**config.mk**
```make
export PLATFORM = ihp-sg13g2
export DESIGN_NAME = evr_multi_pulse_gen
export DESIGN_NICKNAME = d
export VERILOG_FILES = /design/src/rtl/evr_multi_pulse_gen.sv
export SDC_FILE = /design/constraint.sdc
export NUM_CORES = 2
export LEC_CHECK = 0
export BUFFER_PORTS_ARGS = -buffer_cell sg13g2_buf_2
export CELL_PAD_IN_SITES_DETAIL_PLACEMENT = 0
export CELL_PAD_IN_SITES_GLOBAL_PLACEMENT = 1
export CORE_MARGIN = 20
export CORE_UTILIZATION = 30
export CTS_BUF_LIST = sg13g2_buf_8
export CTS_CLUSTER_DIAMETER = 50
export CTS_CLUSTER_SIZE = 6
export DETAILED_ROUTE_END_ITERATION = 16
export PLACE_DENSITY = 0.64
export SLEW_MARGIN = 20
export SYNTH_ARGS = -nofsm -noshare
export SYNTH_HDL_FRONTEND = slang
export SYNTH_SLANG_ARGS = --single-unit
```
**constraint.sdc**
```tcl
create_clock -name Clk -period 1.9 [get_ports Clk]
set_clock_uncertainty 0.15 [all_clocks]
set_input_delay 0.19 -clock Clk [delete_from_list [all_inputs] [get_ports Clk]]
set_output_delay 0.19 -clock Clk [all_outputs]
set_load 0.03 [all_outputs]
```
**src/rtl/evr_multi_pulse_gen.sv**
```systemverilog
// Purpose : NUM_CH independent event-triggered delay/width pulse generators for the EVR receive path.
// Latency : match at cycle T -> ts_valid at T+1; pulse starts at T+D+1 (T+1 when D=0) and lasts W cycles.
// Backpres: none. Every cycle's event code is consumed. Matches while busy are counted, or restart the channel when RETRIG=1.
//
// Ports:
//   Clk, reset_n      recovered receive clock, asynchronous active-low reset
//   EventStream       decoded event code per cycle (0x00 = no event)
//   TimeStamp         64-bit time-of-day, synchronous to Clk
//   ch_enable         per-channel enable; deasserting it forces the channel idle at the next edge
//   ch_code           per-channel event code, channel i in bits [8i+7:8i]; code 0x00 never matches
//   ch_delay          per-channel delay in cycles (DLY_W bits each)
//   ch_width          per-channel pulse width in cycles (WID_W bits each); 0 = no pulse
//   ch_pol            per-channel polarity (0 = active-high, 1 = active-low)
//   cnt_clear         per-channel synchronous clear of the event counter
//   pulse_out         channel pulses, decoded from registered state
//   busy              channel is in DELAY or PULSE
//   ts_valid          1-cycle strobe when ts_latched updates
//   ts_latched        TimeStamp captured at the accepted match (64 bits each)
//   evt_count         number of matches seen (CNT_W bits each, wraps)
module evr_multi_pulse_gen #(
   parameter int NUM_CH = 4,
   parameter int DLY_W  = 32,
   parameter int WID_W  = 32,
   parameter int CNT_W  = 32,
   parameter int RETRIG = 0
) (
   input  logic                      Clk,
   input  logic                      reset_n,
   input  logic [7:0]                EventStream,
   input  logic [63:0]               TimeStamp,
   input  logic [NUM_CH-1:0]         ch_enable,
   input  logic [NUM_CH*8-1:0]       ch_code,
   input  logic [NUM_CH*DLY_W-1:0]   ch_delay,
   input  logic [NUM_CH*WID_W-1:0]   ch_width,
   input  logic [NUM_CH-1:0]         ch_pol,
   input  logic [NUM_CH-1:0]         cnt_clear,
   output logic [NUM_CH-1:0]         pulse_out,
   output logic [NUM_CH-1:0]         busy,
   output logic [NUM_CH-1:0]         ts_valid,
   output logic [NUM_CH*64-1:0]      ts_latched,
   output logic [NUM_CH*CNT_W-1:0]   evt_count
);

   typedef enum logic [1:0] {
      ST_IDLE  = 2'd0,
      ST_DELAY = 2'd1,
      ST_PULSE = 2'd2
   } state_t;

   localparam logic RETRIG_EN = (RETRIG != 0);

   for (genvar g = 0; g < NUM_CH; g++) begin : g_ch

      // Per-channel configuration slices
      logic [7:0]       w_code;
      logic [DLY_W-1:0] w_dly;
      logic [WID_W-1:0] w_wid;
      logic             w_match;
      logic             w_accept;

      // Channel state
      state_t           r_state;
      logic [DLY_W-1:0] r_dly_cnt;
      logic [WID_W-1:0] r_wid_cnt;
      logic             r_pulse;
      logic             r_busy;
      logic             r_ts_vld;
      logic [63:0]      r_ts;
      logic [CNT_W-1:0] r_cnt;

      assign w_code = ch_code[g*8 +: 8];
      assign w_dly  = ch_delay[g*DLY_W +: DLY_W];
      assign w_wid  = ch_width[g*WID_W +: WID_W];

      // A disabled channel never matches, so it neither counts nor restarts.
      assign w_match  = ch_enable[g] && (w_code != 8'h00) && (EventStream == w_code);
      assign w_accept = w_match && (RETRIG_EN || (r_state == ST_IDLE));

      // Sequencer. D and W are captured on acceptance: the delay counter runs
      // down from D, and the width counter holds W through the delay phase
      // before running down from W during the pulse.
      always_ff @(posedge Clk or negedge reset_n) begin
         if (!reset_n) begin
            r_state   <= ST_IDLE;
            r_dly_cnt <= '0;
            r_wid_cnt <= '0;
            r_pulse   <= 1'b0;
            r_busy    <= 1'b0;
            r_ts_vld  <= 1'b0;
            r_ts      <= '0;
         end else begin
            r_ts_vld <= 1'b0;
            if (!ch_enable[g]) begin
               r_state <= ST_IDLE;
               r_pulse <= 1'b0;
               r_busy  <= 1'b0;
            end else if (w_accept) begin
               r_ts      <= TimeStamp;
               r_ts_vld  <= 1'b1;
               r_dly_cnt <= w_dly;
               r_wid_cnt <= w_wid;
               if (w_dly != '0) begin
                  r_state <= ST_DELAY;
                  r_pulse <= 1'b0;
                  r_busy  <= 1'b1;
               end else if (w_wid != '0) begin
                  // A zero-delay retrigger during PULSE keeps the pulse high
                  r_state <= ST_PULSE;
                  r_pulse <= 1'b1;
                  r_busy  <= 1'b1;
               end else begin
                  r_state <= ST_IDLE;
                  r_pulse <= 1'b0;
                  r_busy  <= 1'b0;
               end
            end else begin
               case (r_state)
                  ST_DELAY: begin
                     if (r_dly_cnt == DLY_W'(1)) begin
                        if (r_wid_cnt != '0) begin
                           r_state <= ST_PULSE;
                           r_pulse <= 1'b1;
                           r_busy  <= 1'b1;
                        end else begin
                           r_state <= ST_IDLE;
                           r_pulse <= 1'b0;
                           r_busy  <= 1'b0;
                        end
                     end else begin
                        r_dly_cnt <= r_dly_cnt - DLY_W'(1);
                     end
                  end
                  ST_PULSE: begin
                     if (r_wid_cnt == WID_W'(1)) begin
                        r_state <= ST_IDLE;
                        r_pulse <= 1'b0;
                        r_busy  <= 1'b0;
                     end else begin
                        r_wid_cnt <= r_wid_cnt - WID_W'(1);
                     end
                  end
                  default: begin
                     r_state <= ST_IDLE;
                     r_pulse <= 1'b0;
                     r_busy  <= 1'b0;
                  end
               endcase
            end
         end
      end

      // Event counter. A clear that coincides with a match yields 1, so that
      // match is not lost.
      always_ff @(posedge Clk or negedge reset_n) begin
         if (!reset_n) begin
            r_cnt <= '0;
         end else if (cnt_clear[g]) begin
            r_cnt <= w_match ? CNT_W'(1) : '0;
         end else if (w_match) begin
            r_cnt <= r_cnt + CNT_W'(1);
         end
      end

      // Polarity is static configuration, so it is XORed with the registered
      // pulse flag. This keeps the output glitch-free and makes reset show
      // the inactive level immediately.
      assign pulse_out[g]                 = r_pulse ^ ch_pol[g];
      assign busy[g]                      = r_busy;
      assign ts_valid[g]                  = r_ts_vld;
      assign ts_latched[g*64 +: 64]       = r_ts;
      assign evt_count[g*CNT_W +: CNT_W]  = r_cnt;
   end

endmodule
```
== Word level (Yosys, flattened, before mapping) ==
Index checks and enable logic that the tools add are counted.

* Word-level logic and storage cells: 264
* ROM bits: 0
* Register bits: 660
* Memories kept: 0
* Bits in latches: 0
* Bits of input ports: 374
* Bits in writable memories: 0

* Multipliers: 0
* Div/mod/pow operators: 0
* Bitwise logic cells: 4
* Add/sub/neg operators: 12
* Muxes and demuxes: 120
* Equality and inequality tests: 36
* Shift-type cells: 0
* Order comparisons: 0
* Reductions and logical operators: 60

{| class="wikitable"
|+ Operators with widths
! kind !! number
|-
| 32-bit two-way mux || 32
|-
| 32-bit nonzero test || 12
|-
| 32-bit by 1-bit == test with 1-bit output, second input constant || 8
|-
| 32-bit by 1-bit subtractor with 32-bit output, second input constant || 8
|-
| 32-bit by 1-bit adder with 32-bit output, second input constant || 4
|-
| 2-bit two-way mux || 28
|-
| 1-bit two-way mux || 52
|-
| 8-bit == test || 4
|-
| 4-bit != test, second input constant || 8
|-
| 8-bit nonzero test || 4
|-
| 3-bit AND reduction || 8
|-
| 2-bit nonzero test || 12
|-
| 2-bit != test, second input constant || 8
|-
| 2-bit one-hot mux with 2 select lines || 4
|-
| 2-bit AND reduction || 8
|-
| 1-bit logical AND || 12
|-
| 2-bit by 1-bit == test with 1-bit output, second input constant || 4
|-
| 2-bit == test, second input constant || 4
|-
| 2-bit logical NOT || 4
|-
| 1-bit one-hot mux with 2 select lines || 4
|-
| 1-bit bitwise XOR || 4
|}

== Depth between registers and ports, before layout ==
* Depth in word-level cells: 6
* Gate-level depth with buffers: 12

== Worst setup path before layout ==
OpenSTA, ideal clock, no wires.

* Kind: flip-flop to flip-flop
* Start point: register g_ch[1].r_wid_cnt[18]
* End point: register g_ch[1].r_busy
* Buffers on the path: 4
* Stages on the path, launching flop included: 11
* Period minus slack after synthesis: 1685 ps
* Arrival time: 1417 ps
* Data required time: 1631 ps
* Setup time: 119 ps
* Path slack: 215 ps
* Cell sequence: dfrbpq_1 buf_8 or4_1 buf_2 or4_1 nor4_2 buf_4 nand2b_1 buf_4 a21o_1 and3_1

* Longest elaborated chain between the ends: 6
* Elaborated cells between the ends (all ways): 9
* Those cells by class: 2 x eq/ne; 5 x mux; 2 x reduce/logical

{| class="wikitable"
|+ RTL lines
! item !! RTL line !! RTL
|-
| start: declaration || 64 || <nowiki>logic [WID_W-1:0] r_wid_cnt;</nowiki>
|-
| start signal: assignment || 101 || <nowiki>r_wid_cnt <= w_wid;</nowiki>
|-
| start signal: assignment || 139 || <nowiki>r_wid_cnt <= r_wid_cnt - WID_W'(1);</nowiki>
|-
| 32-bit nonzero test || 120 || <nowiki>if (r_wid_cnt != '0) begin</nowiki>
|-
| 1-bit two-way mux || 120 ||
|-
| 1-bit two-way mux || 119 || <nowiki>if (r_dly_cnt == DLY_W'(1)) begin</nowiki>
|-
| 1-bit one-hot mux with 2 select lines || 117 || <nowiki>case (r_state)</nowiki>
|-
| 1-bit two-way mux || 97 || <nowiki>end else if (w_accept) begin</nowiki>
|-
| 1-bit two-way mux || 93 || <nowiki>if (!ch_enable[g]) begin</nowiki>
|-
| end signal: assignment || 96 || <nowiki>r_busy <= 1'b0;</nowiki>
|-
| end signal: assignment || 105 || <nowiki>r_busy <= 1'b1;</nowiki>
|-
| end signal: assignment || 123 || <nowiki>r_busy <= 1'b1;</nowiki>
|-
| end: declaration || 66 || <nowiki>logic r_busy;</nowiki>
|}

Parallel ways exist; a longest one is shown, timed or not. The select of a mux whose other input is x is not followed.
A chain may end at the register's enable or synchronous reset.

== Worst setup path after layout ==
* Start point: input port ch_enable[0]
* End point: register g_ch[0].r_dly_cnt[3]

* Longest elaborated chain between the ends: 5
* Elaborated cells between the ends (all ways): 7
* Those cells by class: 1 x eq/ne; 1 x mux; 5 x reduce/logical

{| class="wikitable"
|+ RTL lines
! item !! RTL line !! RTL
|-
| start: declaration || 31 || <nowiki>input logic [NUM_CH-1:0] ch_enable,</nowiki>
|-
| 1-bit logical AND (2 in series) || 76 || <nowiki>assign w_match = ch_enable[g] && (w_code != 8'h00) && (EventStream == w_code);</nowiki>
|-
| 1-bit logical AND || 77 || <nowiki>assign w_accept = w_match && (RETRIG_EN || (r_state == ST_IDLE));</nowiki>
|-
| 2-bit != test (no line) / 2-bit nonzero test (equally long branches) || -- ||
|-
| 3-bit AND reduction (no line) || -- ||
|-
| end signal: assignment || 100 || <nowiki>r_dly_cnt <= w_dly;</nowiki>
|-
| end signal: assignment || 130 || <nowiki>r_dly_cnt <= r_dly_cnt - DLY_W'(1);</nowiki>
|-
| end: declaration || 63 || <nowiki>logic [DLY_W-1:0] r_dly_cnt;</nowiki>
|}

Parallel ways exist; a longest one is shown, timed or not.

==> results.tsv <==
metric	value	unit
whs	0.0702	ns
gr-usage-all-layers	10.0	%
drv_cap	0	
synth_cells	3813	
worst_pin_slew	0.499	ns
slew_viol_final	0	
max_freq	539	MHz
wl_per_cell	38.3	um
p_sw	7.05	mW
grt_max_degree	17	
synth.distinct_cells	36	
p_seq_share	54.9	%
peakVddDrop	7.52	mV
synthTopCellsByArea	dfrbpq_1, mux2_1, o21ai_1	
start_util	30.4	%
grt_antenna_before_repair	4	
netlist_area	65200	um2
core_region_area	215000	um2
slew_headroom	80.1	%
grt_pass1_vias	35100	
cts-buffers-inserted	189	
worstSetupPathType	in -> reg	
syn2layout_area_growth	31.1	%
r2r-end	g_ch[0].r_dly_cnt[3]$_DFFE_PN0P_	
grt_remaining_overflow	0	
drt_iter0_markers	1741	
postRouteAntennaNets	0	
cp-end-kind	flop	
max_stage_delay	0.40	ns
critPathRequiredTime	2.10	ns
synth_seq_cells	656	
rows	122	
avgSynthCellArea	17.1	um2
regToRegStartpoint	g_ch[0].r_state[0]$_DFFE_PN0P_	
root_buffer	buf_8	
tap_cells	0	
p_leak	8690	nW
dp_hpwl	165000	um
start_kind	input port	
wirelength	205000	um
syn_nets	4187	
fin_nets	5658	
grt_pass1_wl	293000	um
critPathSlowestCell	dlygate4sd3_1	
p_clk_share	36.1	%
cts_tree	done	
fin_crit	1.85	ns
ioPinCount	770	
drtPass1Iterations	5	
hp-class	in -> reg	
netlist.area_leader.share	49.3	%
gp_congestion	0.631	
finalSetupViolCount	0	
p_per_area	426	nW/um2
fin_crit_sh	97.6	%
run_status	complete, but fails checks	
crit_top_cell	buf_4	
vias_per_cell	6.34	
crit_chain	dlygate4sd3_1, buf_2, and4_1, nand4_1, buf_4, buf_8, buf_4, buf_4, o21ai_1, a22oi_1, dlygate4sd3_1	
power.total	36.4	mW
hold_violations	0	
dp_cells	4752	
yosysSeqAreaShare	49.3	%
worstPathArrival	2.05	ns
hold_depth	6	
violations	fanout limit	
drc	0	
internal-power	29.4	mW
cp_max_fo	8	
synth_flop_cell	dfrbpq_1	
hp-start	ch_code[20]	
cp_top_family	buffers and inverters	
r2r_slack	0.08	ns
worstSkewPairLatency	0.46	ns
yosysWarnings	1	
ys_top_cells_by_count	dfrbpq_1, o21ai_1, nor2_1, mux2_1, buf_1	
numPortBuffers	769	
drive_gt1_share	24.2	%
finalNonFillerCells	5365	
p_sw_share	19.4	%
dieWidth	506	um
die_y	506	um
rr_worst_depth	10	
num_vias	34000	
worst-path-buf-inv	7	
hold_end	g_ch[2].r_ts_vld$_DFF_PN0_	
numClockSinks	656	
synth_top_area_cell	dfrbpq_1	
synth.most_common_cell	dfrbpq_1	
clk_path_buf_depth	4	
clkTransAtPathRegs	0.03	ns
drv_fanout	1	
die_area	256000	um2
cts_max_level	5	
power_frac_comb	9.0	%
[kinds of logic after synthesis]
logic type / after synthesis / synth area share [%]
xor gates and xnor gates: 158 / 3.52
buffers and inverters: 571 / 7.44
DFF: 656 / 49.3
and+or+nand+nor: 1468 / 21.7
AOI/OAI and AO/OA: 680 / 10.2
muxes: 280 / 7.79
[registers in the layout, indices dropped and copies added, names as in the netlist]
| name | count |
|---|---|
| g_ch.r_cnt | 128 |
| g_ch.r_wid_cnt | 128 |
| g_ch.r_ts_vld | 4 |
| g_ch.r_ts | 256 |
| g_ch.r_dly_cnt | 128 |
| g_ch.r_state | 8 |
| g_ch.r_busy | 4 |
[cell type report]
cell class,count,area [um2]
diodes,2,10.9
inverters,141,767
clock inverters,58,399
repair buffers,1710,18900
multi-input cells,2586,28300
clock buffers,212,5000
flip-flops and latches,656,32100
fillers,13200,129000
[worst max-delay path by stage]
stage,to,slack [ns],cells past startpoint,startpoint
after detailed placement,g_ch[0].r_cnt[18]$_DFFE_PN0P_,-0.39,10,EventStream[5]
after CTS,g_ch[0].r_cnt[18]$_DFFE_PN0P_,0.01,9,ch_enable[0]
after global routing,g_ch[1].r_dly_cnt[21]$_DFFE_PN0P_,-0.002,7,g_ch[1].r_dly_cnt[9]$_DFFE_PN0P_
after floorplan,g_ch[1].r_busy$_DFFE_PN0P_,0.21,10,g_ch[1].r_wid_cnt[18]$_DFFE_PN0P_
final,g_ch[0].r_dly_cnt[3]$_DFFE_PN0P_,0.05,11,ch_enable[0]
after global placement,g_ch[0].r_cnt[18]$_DFFE_PN0P_,-0.37,10,EventStream[5]
[power by group through the flow]
stage               clock network (mW)  registers [mW]  logic, mW
floorplan                            0            20.3       1.14
global placement                     0            20.1       2.80
detailed placement                   0            20.1       2.82
CTS                               13.1            20.0       3.27
global route                      13.8            20.0       3.52
finish                            13.1            20.0       3.28
[layout by cell type (no fill, tap or decap), types with 18 or more instances in the layout]
| master | synthesis | routed |
|---|---|---|
| mux2_1 | 280 | 280 |
| nor4_1 | 169 | 166 |
| inv_1 | 141 | 165 |
| buf_1 | 222 | 380 |
| nor3_1 | 133 | 131 |
| dfrbpq_1 | 656 | 656 |
| nor2b_1 | 40 | 40 |
| or4_1 | 45 | 45 |
| or3_1 | 39 | 39 |
| nand3_1 | 170 | 170 |
| nor4_2 | 32 | 35 |
| o21ai_1 | 349 | 349 |
| xor2_1 | 63 | 63 |
| nor2_1 | 283 | 281 |
| buf_8 | 11 | 298 |
| dlygate4sd3_1 | 0 | 337 |
| and4_1 | 30 | 30 |
| inv_2 | 0 | 28 |
| buf_2 | 125 | 855 |
| a21o_1 | 69 | 69 |
| or2_1 | 38 | 38 |
| a21oi_1 | 146 | 146 |
| nand3b_1 | 18 | 18 |
| xnor2_1 | 95 | 95 |
| a22oi_1 | 102 | 102 |
| nand4_1 | 135 | 135 |
| nand2b_1 | 29 | 29 |
| buf_4 | 71 | 50 |
| nand2_1 | 210 | 210 |
| and2_1 | 63 | 63 |
[timing repair]
action / CTS / global route
setup buffers: 0 / 5
resized for setup: 0 / 9
setup endpoints to repair: 0 / 55
endpoints found under the hold margin: 574 / 1
hold buffers: 336 / 1
[metrics by stage]
stage	setup TNS, ns	worst slack (ns)	utilization [%]	cell area (um2)
2_1_floorplan	0	0.215	-	65200
3_3_place_gp	-5.03	-0.370	34.7	74400
3_5_place_dp	-5.28	-0.388	34.7	74400
4_1_cts	0	0.00953	39.7	85300
5_1_grt	-0.00249	-0.00249	39.8	85400
6_report	0	0.0463	39.8	85400
[worst register-to-register path, stage by stage (launching register included)]
cell           delay (ns)
dfrbpq_1             0.20
buf_1                0.11
nor2_1               0.08
nand4_1              0.14
buf_4                0.12
buf_8                0.10
buf_4                0.11
buf_4                0.10
o21ai_1              0.11
a22oi_1              0.09
dlygate4sd3_1        0.40
[metal layers]
layer   wire (um)  track usage [%]  vias to the layer above
Metal4       4740            0.173                        6
Metal3      98000             17.3                      716
Metal1          -                -                    17100
Metal2     103000             23.2                    16200
Metal5         35                0                        -
Power figures use the tool's default switching activity.
